### src/rtl/sdram_arbit_if.sv
// Bus bundle between the SDRAM stage controllers (init/refresh/write/read) and the arbiter.
// slave: arbiter side; master: stage/SDRAM side.
interface sdram_arbit_if;
    logic        init_end;
    logic [3:0]  init_cmd;
    logic [11:0] init_addr;
    logic        ref_req;
    logic        ref_end;
    logic [3:0]  ref_cmd;
    logic [11:0] ref_addr;
    logic        wr_req;
    logic        wr_end;
    logic [3:0]  wr_cmd;
    logic [11:0] wr_addr;
    logic [1:0]  wr_bank;
    logic [15:0] wr_data;
    logic        rd_req;
    logic        rd_end;
    logic [3:0]  rd_cmd;
    logic [11:0] rd_addr;
    logic [1:0]  rd_bank;
    logic        ref_en;
    logic        wr_en;
    logic        rd_en;
    logic [3:0]  sdram_cmd;
    logic [11:0] sdram_addr;
    logic [1:0]  sdram_bank;
    logic [15:0] sdram_dq_out;
    logic        sdram_dq_oe;
    logic        arb_err;

    modport slave (
        input  init_end, init_cmd, init_addr,
        input  ref_req, ref_end, ref_cmd, ref_addr,
        input  wr_req, wr_end, wr_cmd, wr_addr, wr_bank, wr_data,
        input  rd_req, rd_end, rd_cmd, rd_addr, rd_bank,
        output ref_en, wr_en, rd_en,
        output sdram_cmd, sdram_addr, sdram_bank, sdram_dq_out, sdram_dq_oe,
        output arb_err
    );

    modport master (
        output init_end, init_cmd, init_addr,
        output ref_req, ref_end, ref_cmd, ref_addr,
        output wr_req, wr_end, wr_cmd, wr_addr, wr_bank, wr_data,
        output rd_req, rd_end, rd_cmd, rd_addr, rd_bank,
        input  ref_en, wr_en, rd_en,
        input  sdram_cmd, sdram_addr, sdram_bank, sdram_dq_out, sdram_dq_oe,
        input  arb_err
    );
endinterface

### src/rtl/sdram_arbit.sv
// SDRAM command arbiter: fixed priority refresh > write > read, no preemption.
// Optional grant watchdog enabled by defining SDRAM_ARBIT_WDT_EN.
module sdram_arbit (
    input  logic         sclk,
    input  logic         s_rst_n,
    sdram_arbit_if.slave bus
);

    typedef enum logic [4:0] {
        S_INIT  = 5'b00001,
        S_ARBIT = 5'b00010,
        S_AREF  = 5'b00100,
        S_WRITE = 5'b01000,
        S_READ  = 5'b10000
    } state_t;

    localparam logic [3:0] CMD_NOP = 4'b0111;

    state_t      r_state;
    state_t      w_next;
    logic        w_wdt_to;
    logic        w_ref_en;
    logic        w_wr_en;
    logic        w_rd_en;
    logic [3:0]  w_cmd;
    logic [11:0] w_addr;
    logic [1:0]  w_bank;
    logic        w_oe;

`ifdef SDRAM_ARBIT_WDT_EN
    logic [11:0] r_wdt_cnt;
    logic        r_arb_err;
    logic        w_granted;
    logic        w_own_end;

    assign w_granted = (r_state == S_AREF) || (r_state == S_WRITE) || (r_state == S_READ);
    assign w_own_end = ((r_state == S_AREF)  && bus.ref_end) ||
                       ((r_state == S_WRITE) && bus.wr_end)  ||
                       ((r_state == S_READ)  && bus.rd_end);
    // Timeout only when the owner has not ended in the same cycle the count saturates.
    assign w_wdt_to  = w_granted && (r_wdt_cnt == '1) && !w_own_end;

    always_ff @(posedge sclk or negedge s_rst_n) begin
        if (!s_rst_n) begin
            r_wdt_cnt <= '0;
            r_arb_err <= 1'b0;
        end else begin
            r_arb_err <= w_wdt_to;
            if (w_granted && !w_wdt_to)
                r_wdt_cnt <= r_wdt_cnt + 12'd1;
            else
                r_wdt_cnt <= '0;
        end
    end

    assign bus.arb_err = r_arb_err;
`else
    assign w_wdt_to    = 1'b0;
    assign bus.arb_err = 1'b0;
`endif

    always_ff @(posedge sclk or negedge s_rst_n) begin
        if (!s_rst_n)
            r_state <= S_INIT;
        else
            r_state <= w_next;
    end

    always_comb begin
        w_next = r_state;
        case (r_state)
            S_INIT:  if (bus.init_end) w_next = S_ARBIT;
            S_ARBIT: begin
                if (bus.ref_req)     w_next = S_AREF;
                else if (bus.wr_req) w_next = S_WRITE;
                else if (bus.rd_req) w_next = S_READ;
            end
            S_AREF:  if (bus.ref_end || w_wdt_to) w_next = S_ARBIT;
            S_WRITE: if (bus.wr_end  || w_wdt_to) w_next = S_ARBIT;
            S_READ:  if (bus.rd_end  || w_wdt_to) w_next = S_ARBIT;
            default: w_next = S_INIT;
        endcase
    end

    always_comb begin
        w_ref_en = 1'b0;
        w_wr_en  = 1'b0;
        w_rd_en  = 1'b0;
        w_cmd    = CMD_NOP;
        w_addr   = '0;
        w_bank   = '0;
        w_oe     = 1'b0;
        case (r_state)
            S_INIT: begin
                w_cmd  = bus.init_cmd;
                w_addr = bus.init_addr;
            end
            S_AREF: begin
                w_ref_en = 1'b1;
                w_cmd    = bus.ref_cmd;
                w_addr   = bus.ref_addr;
            end
            S_WRITE: begin
                w_wr_en = 1'b1;
                w_cmd   = bus.wr_cmd;
                w_addr  = bus.wr_addr;
                w_bank  = bus.wr_bank;
                w_oe    = 1'b1;
            end
            S_READ: begin
                w_rd_en = 1'b1;
                w_cmd   = bus.rd_cmd;
                w_addr  = bus.rd_addr;
                w_bank  = bus.rd_bank;
            end
            default: ;
        endcase
    end

    assign bus.ref_en       = w_ref_en;
    assign bus.wr_en        = w_wr_en;
    assign bus.rd_en        = w_rd_en;
    assign bus.sdram_cmd    = w_cmd;
    assign bus.sdram_addr   = w_addr;
    assign bus.sdram_bank   = w_bank;
    assign bus.sdram_dq_out = bus.wr_data;
    assign bus.sdram_dq_oe  = w_oe;

endmodule

### src/flat_wrapper.sv
// flat-port wrapper written by rule: the top's interface ports become plain ports
module sdram_arbit_flat 
  (sclk, s_rst_n, bus_init_end, bus_init_cmd, bus_init_addr, bus_ref_req, bus_ref_end, bus_ref_cmd, bus_ref_addr, bus_wr_req, bus_wr_end, bus_wr_cmd, bus_wr_addr, bus_wr_bank, bus_wr_data, bus_rd_req, bus_rd_end, bus_rd_cmd, bus_rd_addr, bus_rd_bank, bus_ref_en, bus_wr_en, bus_rd_en, bus_sdram_cmd, bus_sdram_addr, bus_sdram_bank, bus_sdram_dq_out, bus_sdram_dq_oe, bus_arb_err);
  sdram_arbit_if bus_i ();
  input  logic sclk;
  input  logic s_rst_n;
  input wire logic [$bits(bus_i.init_end)-1:0] bus_init_end;
  input wire logic [$bits(bus_i.init_cmd)-1:0] bus_init_cmd;
  input wire logic [$bits(bus_i.init_addr)-1:0] bus_init_addr;
  input wire logic [$bits(bus_i.ref_req)-1:0] bus_ref_req;
  input wire logic [$bits(bus_i.ref_end)-1:0] bus_ref_end;
  input wire logic [$bits(bus_i.ref_cmd)-1:0] bus_ref_cmd;
  input wire logic [$bits(bus_i.ref_addr)-1:0] bus_ref_addr;
  input wire logic [$bits(bus_i.wr_req)-1:0] bus_wr_req;
  input wire logic [$bits(bus_i.wr_end)-1:0] bus_wr_end;
  input wire logic [$bits(bus_i.wr_cmd)-1:0] bus_wr_cmd;
  input wire logic [$bits(bus_i.wr_addr)-1:0] bus_wr_addr;
  input wire logic [$bits(bus_i.wr_bank)-1:0] bus_wr_bank;
  input wire logic [$bits(bus_i.wr_data)-1:0] bus_wr_data;
  input wire logic [$bits(bus_i.rd_req)-1:0] bus_rd_req;
  input wire logic [$bits(bus_i.rd_end)-1:0] bus_rd_end;
  input wire logic [$bits(bus_i.rd_cmd)-1:0] bus_rd_cmd;
  input wire logic [$bits(bus_i.rd_addr)-1:0] bus_rd_addr;
  input wire logic [$bits(bus_i.rd_bank)-1:0] bus_rd_bank;
  output wire logic [$bits(bus_i.ref_en)-1:0] bus_ref_en;
  output wire logic [$bits(bus_i.wr_en)-1:0] bus_wr_en;
  output wire logic [$bits(bus_i.rd_en)-1:0] bus_rd_en;
  output wire logic [$bits(bus_i.sdram_cmd)-1:0] bus_sdram_cmd;
  output wire logic [$bits(bus_i.sdram_addr)-1:0] bus_sdram_addr;
  output wire logic [$bits(bus_i.sdram_bank)-1:0] bus_sdram_bank;
  output wire logic [$bits(bus_i.sdram_dq_out)-1:0] bus_sdram_dq_out;
  output wire logic [$bits(bus_i.sdram_dq_oe)-1:0] bus_sdram_dq_oe;
  output wire logic [$bits(bus_i.arb_err)-1:0] bus_arb_err;
  assign bus_i.init_end = bus_init_end;
  assign bus_i.init_cmd = bus_init_cmd;
  assign bus_i.init_addr = bus_init_addr;
  assign bus_i.ref_req = bus_ref_req;
  assign bus_i.ref_end = bus_ref_end;
  assign bus_i.ref_cmd = bus_ref_cmd;
  assign bus_i.ref_addr = bus_ref_addr;
  assign bus_i.wr_req = bus_wr_req;
  assign bus_i.wr_end = bus_wr_end;
  assign bus_i.wr_cmd = bus_wr_cmd;
  assign bus_i.wr_addr = bus_wr_addr;
  assign bus_i.wr_bank = bus_wr_bank;
  assign bus_i.wr_data = bus_wr_data;
  assign bus_i.rd_req = bus_rd_req;
  assign bus_i.rd_end = bus_rd_end;
  assign bus_i.rd_cmd = bus_rd_cmd;
  assign bus_i.rd_addr = bus_rd_addr;
  assign bus_i.rd_bank = bus_rd_bank;
  assign bus_ref_en = bus_i.ref_en;
  assign bus_wr_en = bus_i.wr_en;
  assign bus_rd_en = bus_i.rd_en;
  assign bus_sdram_cmd = bus_i.sdram_cmd;
  assign bus_sdram_addr = bus_i.sdram_addr;
  assign bus_sdram_bank = bus_i.sdram_bank;
  assign bus_sdram_dq_out = bus_i.sdram_dq_out;
  assign bus_sdram_dq_oe = bus_i.sdram_dq_oe;
  assign bus_arb_err = bus_i.arb_err;
  sdram_arbit u_core (.sclk(sclk), .s_rst_n(s_rst_n), .bus(bus_i));
endmodule
### config.mk
export PLATFORM = asap7
export DESIGN_NAME = sdram_arbit_flat
export DESIGN_NICKNAME = d
export VERILOG_FILES = /design/src/rtl/sdram_arbit_if.sv /design/src/rtl/sdram_arbit.sv /design/src/flat_wrapper.sv
export SDC_FILE = /design/constraint.sdc
export NUM_CORES = 1
export LEC_CHECK = 0
export BUFFER_PORTS_ARGS = -buffer_cell BUFx3_ASAP7_75t_R
export CAP_MARGIN = 10
export CORE_ASPECT_RATIO = 1.2
export CORE_UTILIZATION = 30
export CORNER = BC
export DETAILED_ROUTE_END_ITERATION = 16
export PLACE_DENSITY = 0.78
export REMOVE_ABC_BUFFERS = 1
export SLEW_MARGIN = 10
export SYNTH_ARGS = -nofsm -noshare
export SYNTH_HDL_FRONTEND = slang
export SYNTH_SLANG_ARGS = --single-unit
### constraint.sdc
# times in ps, capacitances in fF
create_clock -name sclk -period 375 [get_ports sclk]
set_input_delay 56.25 -clock sclk [delete_from_list [all_inputs] [get_ports sclk]]
set_output_delay 56.25 -clock sclk [all_outputs]
set_load 10 [all_outputs]
==> metrics.csv, run 1 <==
metric;value;unit
pin count of the biggest net entering global routing;22;
Top reg by flops;u_core.r_state;
root buffer cell;BUFx2;
first-pass iteration count of the detailed router;4;
Post-Place Cells;239;
gr busiest metal;M2;
die area;74.7;µm²
worst setup path class;flop to output port;
Initial Utilization;0.314;
Clock H-tree levels;1;
relative slew slack;0.798;
Comb power frac;0.855;
Pwr Total;0.000448;W
PostCTS Resize Cnt;0;
# rows;26;
Power Density;21000;nW/µm²
gpl congestion;0.569;
Max Cap Viol;0;
Synth Area per Inst;0.118;µm²
remaining global-route overflow;0;
die height;9.27;µm
cell with the most instances after synthesis;BUFx2;
HP Class;input pin to asynchronous set/reset pin;
GRT Util Overall;0.0772;
Power Internal;0.000189;W
first-pass GRT wire length;742;µm
Warnings, synthesis;1;
Largest register FFs;5;
core area;42.1;µm²
final worst-path cycle share;0.793;
Flop pwr share;0.096;
leakage power;12.9;nW
hold_buf cts;0;
Antenna Violating Nets Remaining;0;
DIE WIDTH;8.06;µm
IO Count;132;
maximum VDD drop;0.00366;V
Final HPWL DP;410;µm
M4 wire len;72;µm
share of layout cells above drive strength 1;0.586;
Final setup violation count;0;
1st-iter DRT viols;53;
worst skew pair latency;26;ps
CTS tree;done;
max frequency;3360;MHz
FFs w/ async S/R, synth;1.00;
RSZ-0062 raised after global routing;false;
Routed Wire Length;496;µm
largest registers;u_core.r_state x5;
post-synth cell types;29;
nets;285;
min cycle time layout;297;ps
Synth Instances;112;
switch share;0.577;
ys flop type;DFFASRHQNx1;
WL per Instance;2.04;µm
Post-synth top cells;BUFx2 (20), AO32x1 (17), AO221x1 (11);
setup TNS;0;ps
Slew @ Worst Pin;64.8;ps
Clk pwr share;0.049;
postcts setup bufs;0;
via count;1569;
top-area cell type share of the netlist area;0.150;
max-slew violations;0;
skew final;1.03;ps
CTS buffer count;3;
Non-Filler Instances;243;
delay-heaviest family, CP;simple AND/OR/NAND/NOR gates;
required time of the critical path;319;ps
Reg clk slew, reported paths;9;ps
worst path bufs/invs;1;
final hold vios;0;
DRC Markers;0;
Cell Chain, Critical Path;AND4x1 -> AO32x1 -> NOR3x2 -> OR3x1 -> BUFx3;
Routed M2 length;169;µm
Via-to-Cell Ratio;6.46;
IO buf count;98;
vias in the first global route;1491;
startpoint types;flop;
crit-path max FO;13;
M3 WL;192;µm
M3 Use GR;0.129;
slowest cell delay on critical path;64;ps
status;completed;
Sink Count;5;
GR M4 Demand/Resource;0.0388;
Netlist Area Pre-Place;13.2;µm²
maximum clock insertion buffer count;2;
P&R area growth vs syn;61.3;%
M2 Track Usage GR;0.158;
area leader, netlist;AO32x1;
Worst EP arrival;241;ps
sequential fraction of the synthesis area;0.143;
CP max-delay cell;DFFASRHQNx1;
Yosys reg bits;5;
Synth area leaders;AO32x1 (15%), DFFASRHQNx1 (14%), AO221x1 (12%), BUFx2 (11%), BUFx6f (6.6%);
P_sw;0.000258;W
antenna cells;0;
critical path endpoint category;output port;
-- power groups by stage --
stage,clock (W),sequential (W),combinational [W]
finish,0.0000218,0.0000430,0.000383
CTS,0.0000220,0.0000430,0.000385
floorplan,0,0.0000414,0.000283
detailed placement,0,0.0000432,0.000384
global route,0.0000226,0.0000438,0.000394
global placement,0,0.0000427,0.000383
-- final timing paths --
path,start,end,cells after the start,slack (ps)
min in group sclk,bus_ref_req,u_core.r_state[2]$_DFFE_PN0P_,2,45
max,u_core.r_state[4]$_DFFE_PN0P_,bus_sdram_cmd[2],5,78
min reg2reg,u_core.r_state[4]$_DFFE_PN0P_,u_core.r_state[4]$_DFFE_PN0P_,1,61
min,s_rst_n,u_core.r_state[3]$_DFFE_PN0P_,1,23
max in group asynchronous,s_rst_n,u_core.r_state[0]$_DFFE_PN1P_,1,334
max reg2reg,u_core.r_state[4]$_DFFE_PN0P_,u_core.r_state[1]$_DFFE_PN0P_,4,172
-- cells in the final DEF (no fill, tap or decap), drive strengths merged --
master and count:
AND2 3, AND3 4, AND4 5, AND5 1, AO21 2, AO22 6
AO221 13, AO32 17, AOI22 1, BUF 102, DFFASRHQN 5, INV 10
NAND2 1, NAND3 2, NOR2 2, NOR3 1, OAI21 1, OR3 4
OR4 3, OR5 2, TIEHI 5, TIELO 1
-- metrics by stage --
step	utilization	hold slack (ps)	area (µm²)	worst slack [ps]
floorplan	-	30.5	10.9	109
global placement	0.500	52.6	21.0	108
detailed placement	0.500	52.9	21.0	106
CTS	0.507	23.0	21.3	77.8
global route	0.507	22.6	21.3	70.2
finish	0.507	23.2	21.3	77.6
-- kinds of logic after synthesis --
logic type             synth area share
AND/OR/NAND/NOR                   0.244
other                           0.00662
buffers and inverters             0.218
AO/OA/AOI/OAI                     0.388
flip-flops                        0.143
-- metal layers --
layer,vias to the layer above,share of wire
M7,-,0
M6,2,0.036
M5,22,0.085
M4,50,0.15
M3,147,0.39
M2,758,0.34
M1,590,-
-- layout make-up --
cell class / count / area, µm²
clock buffer: 4 / 0.292
fill: 224 / 20.7
inverter: 10 / 0.437
multi-input combinational: 68 / 8.35
sequential: 5 / 1.90
tap: 52 / 1.52
tie: 6 / 0.262
timing repair buffer: 98 / 8.57
Note: power is estimated with default switching activity, not from simulation.
==> inputs of run 2 (changes only) <==
Clock period 375 ps to 300 ps, I/O delays scaled along.
==> metrics.csv, run 2 (synthesis results as in run 1) <==
metric;value;unit;change
min cycle time layout;275;ps;
maximum clock insertion buffer count;2;;unchanged
WL per Instance;2.00;µm;-2.0%
RSZ-0062 raised after global routing;false;;
worst setup path class;flop to output port;;
remaining global-route overflow;0;;unchanged
GRT Util Overall;0.0774;;+0.000207
CP max-delay cell;DFFASRHQNx1;;
Worst setup startpoint;u_core.r_state[3]$_DFFE_PN0P_;;
DRC Markers;0;;unchanged
most common cell after layout, fill and taps aside;BUFx3;;
Reg clk slew, reported paths;9;ps;about the same
share of layout cells above drive strength 1;0.589;;+0.00215
leakage power;13.0;nW;+0.55%
PostCTS Resize Cnt;0;;unchanged
Via-to-Cell Ratio;6.39;;-1.1%
nets;286;;+0.35%
pin count of the biggest net entering global routing;22;;unchanged
vias in the first global route;1515;;+1.6%
CTS buffer count;3;;unchanged
max frequency;3630;MHz;
first-pass iteration count of the detailed router;4;;unchanged
critical path depth;5;;unchanged
Antenna Violating Nets Remaining;0;;unchanged
Final HPWL DP;411;µm;+0.27%
Largest register FFs;5;;unchanged
IO Count;132;;unchanged
Worst EP arrival;230;ps;-11 ps
first-pass GRT wire length;749;µm;+0.94%
core area;42.1;µm²;unchanged
delay-heaviest family, CP;simple AND/OR/NAND/NOR gates;;
final worst-path cycle share;0.917;;
CTS tree;done;;
die area;74.7;µm²;unchanged
Power Density;26300;nW/µm²;+25%
Max Cap Viol;0;;unchanged
Top reg by flops;u_core.r_state;;
crit-path max FO;21;;+8
largest registers;u_core.r_state x5;;
Cell Chain, Critical Path;AND3x4 -> AND3x2 -> AO32x1 -> OR3x1 -> BUFx3;;
hold_buf cts;0;;unchanged
maximum VDD drop;0.00347;V;-5.2%
required time of the critical path;255;ps;-64 ps
relative slew slack;0.791;;-0.00710
HP Class;input pin to asynchronous set/reset pin;;
Routed Wire Length;488;µm;-1.6%
Initial Utilization;0.314;;unchanged
startpoint types;flop;;
Sink Count;5;;unchanged
antenna cells;0;;unchanged
# rows;26;;unchanged
1st-iter DRT viols;28;;-47%
Slew @ Worst Pin;67.0;ps;+2.27 ps
Worst R2R Path Depth;4;;unchanged
slowest cell delay on critical path;61;ps;-3 ps
P&R area growth vs syn;62.0;%;
FF-to-FF Start;u_core.r_state[2]$_DFFE_PN0P_;;
Clock H-tree levels;1;;unchanged
skew final;0.912;ps;-0.119 ps
Pwr Total;0.000564;W;+26%
Final setup violation count;0;;unchanged
IO buf count;98;;unchanged
via count;1558;;-0.70%
DIE WIDTH;8.06;µm;unchanged
max-slew violations;0;;unchanged
root buffer cell;BUFx2;;
postcts setup bufs;0;;unchanged
most frequent cells in the layout;BUFx3 (99), AO32x1 (17), AO221x1 (11), INVx1 (10), AO22x1 (6);;
# fillers;220;;-1.8%
worst skew pair latency;26;ps;about the same
critical path endpoint category;output port;;
setup TNS;0;ps;unchanged
final hold vios;0;;unchanged
die height;9.27;µm;unchanged
worst path bufs/invs;1;;unchanged
status;completed;;
gpl congestion;0.577;;+1.4%
## run 2: final cells by class
type | count | area [µm²] | area share
Timing Repair Buffer | 99 | 8.66 | 0.404
Multi-Input combinational cell | 68 | 8.35 | 0.390
Sequential cell | 5 | 1.90 | 0.0885
Tap cell | 52 | 1.52 | 0.0708
Inverter | 10 | 0.437 | 0.0204
Clock buffer | 4 | 0.292 | 0.0136
Tie cell | 6 | 0.262 | 0.0123
## run 2: path summary, 6_finish.rpt
| path | end | slack (ps) |
|---|---|---|
| max reg2reg | u_core.r_state[0]$_DFFE_PN1P_ | 109 |
| max in group asynchronous | u_core.r_state[0]$_DFFE_PN1P_ | 271 |
| min in group sclk | u_core.r_state[2]$_DFFE_PN0P_ | 32 |
| max | bus_sdram_cmd[0] | 25 |
| min reg2reg | u_core.r_state[4]$_DFFE_PN0P_ | 61 |
| min | u_core.r_state[1]$_DFFE_PN0P_ | 11 |
## run 2: routing by layer
layer	routed length [µm]	vias up	GRT usage	share of wire
M4	80	53	0.0426	0.16
M1	-	592	-	-
M2	160	720	0.156	0.33
M5	43	20	0.0396	0.088
M3	185	171	0.127	0.38
M6	18	2	0.0335	0.037
M7	0	-	0	0
## run 2: stage by stage
step | std cells | hold slack (ps) | cell area, µm² | util | worst slack, ps
floorplan | 89 | 19.2 | 10.9 | - | 45.7
global placement | 240 | 41.2 | 21.1 | 0.502 | 55.3
detailed placement | 240 | 41.3 | 21.1 | 0.502 | 53.3
CTS | 244 | 11.0 | 21.4 | 0.509 | 24.7
global route | 244 | 10.2 | 21.4 | 0.509 | 17.2
finish | 244 | 11.3 | 21.4 | 0.509 | 24.8
## run 2: where the power goes
part	leakage [nW]	switching, W	total (W)	internal, W
combinational	12.2	0.000293	0.000482	0.000189
clock	0.174	0.0000104	0.0000278	0.0000174
sequential	0.542	0.0000200	0.0000535	0.0000335
total	13.0	0.000324	0.000564	0.000240
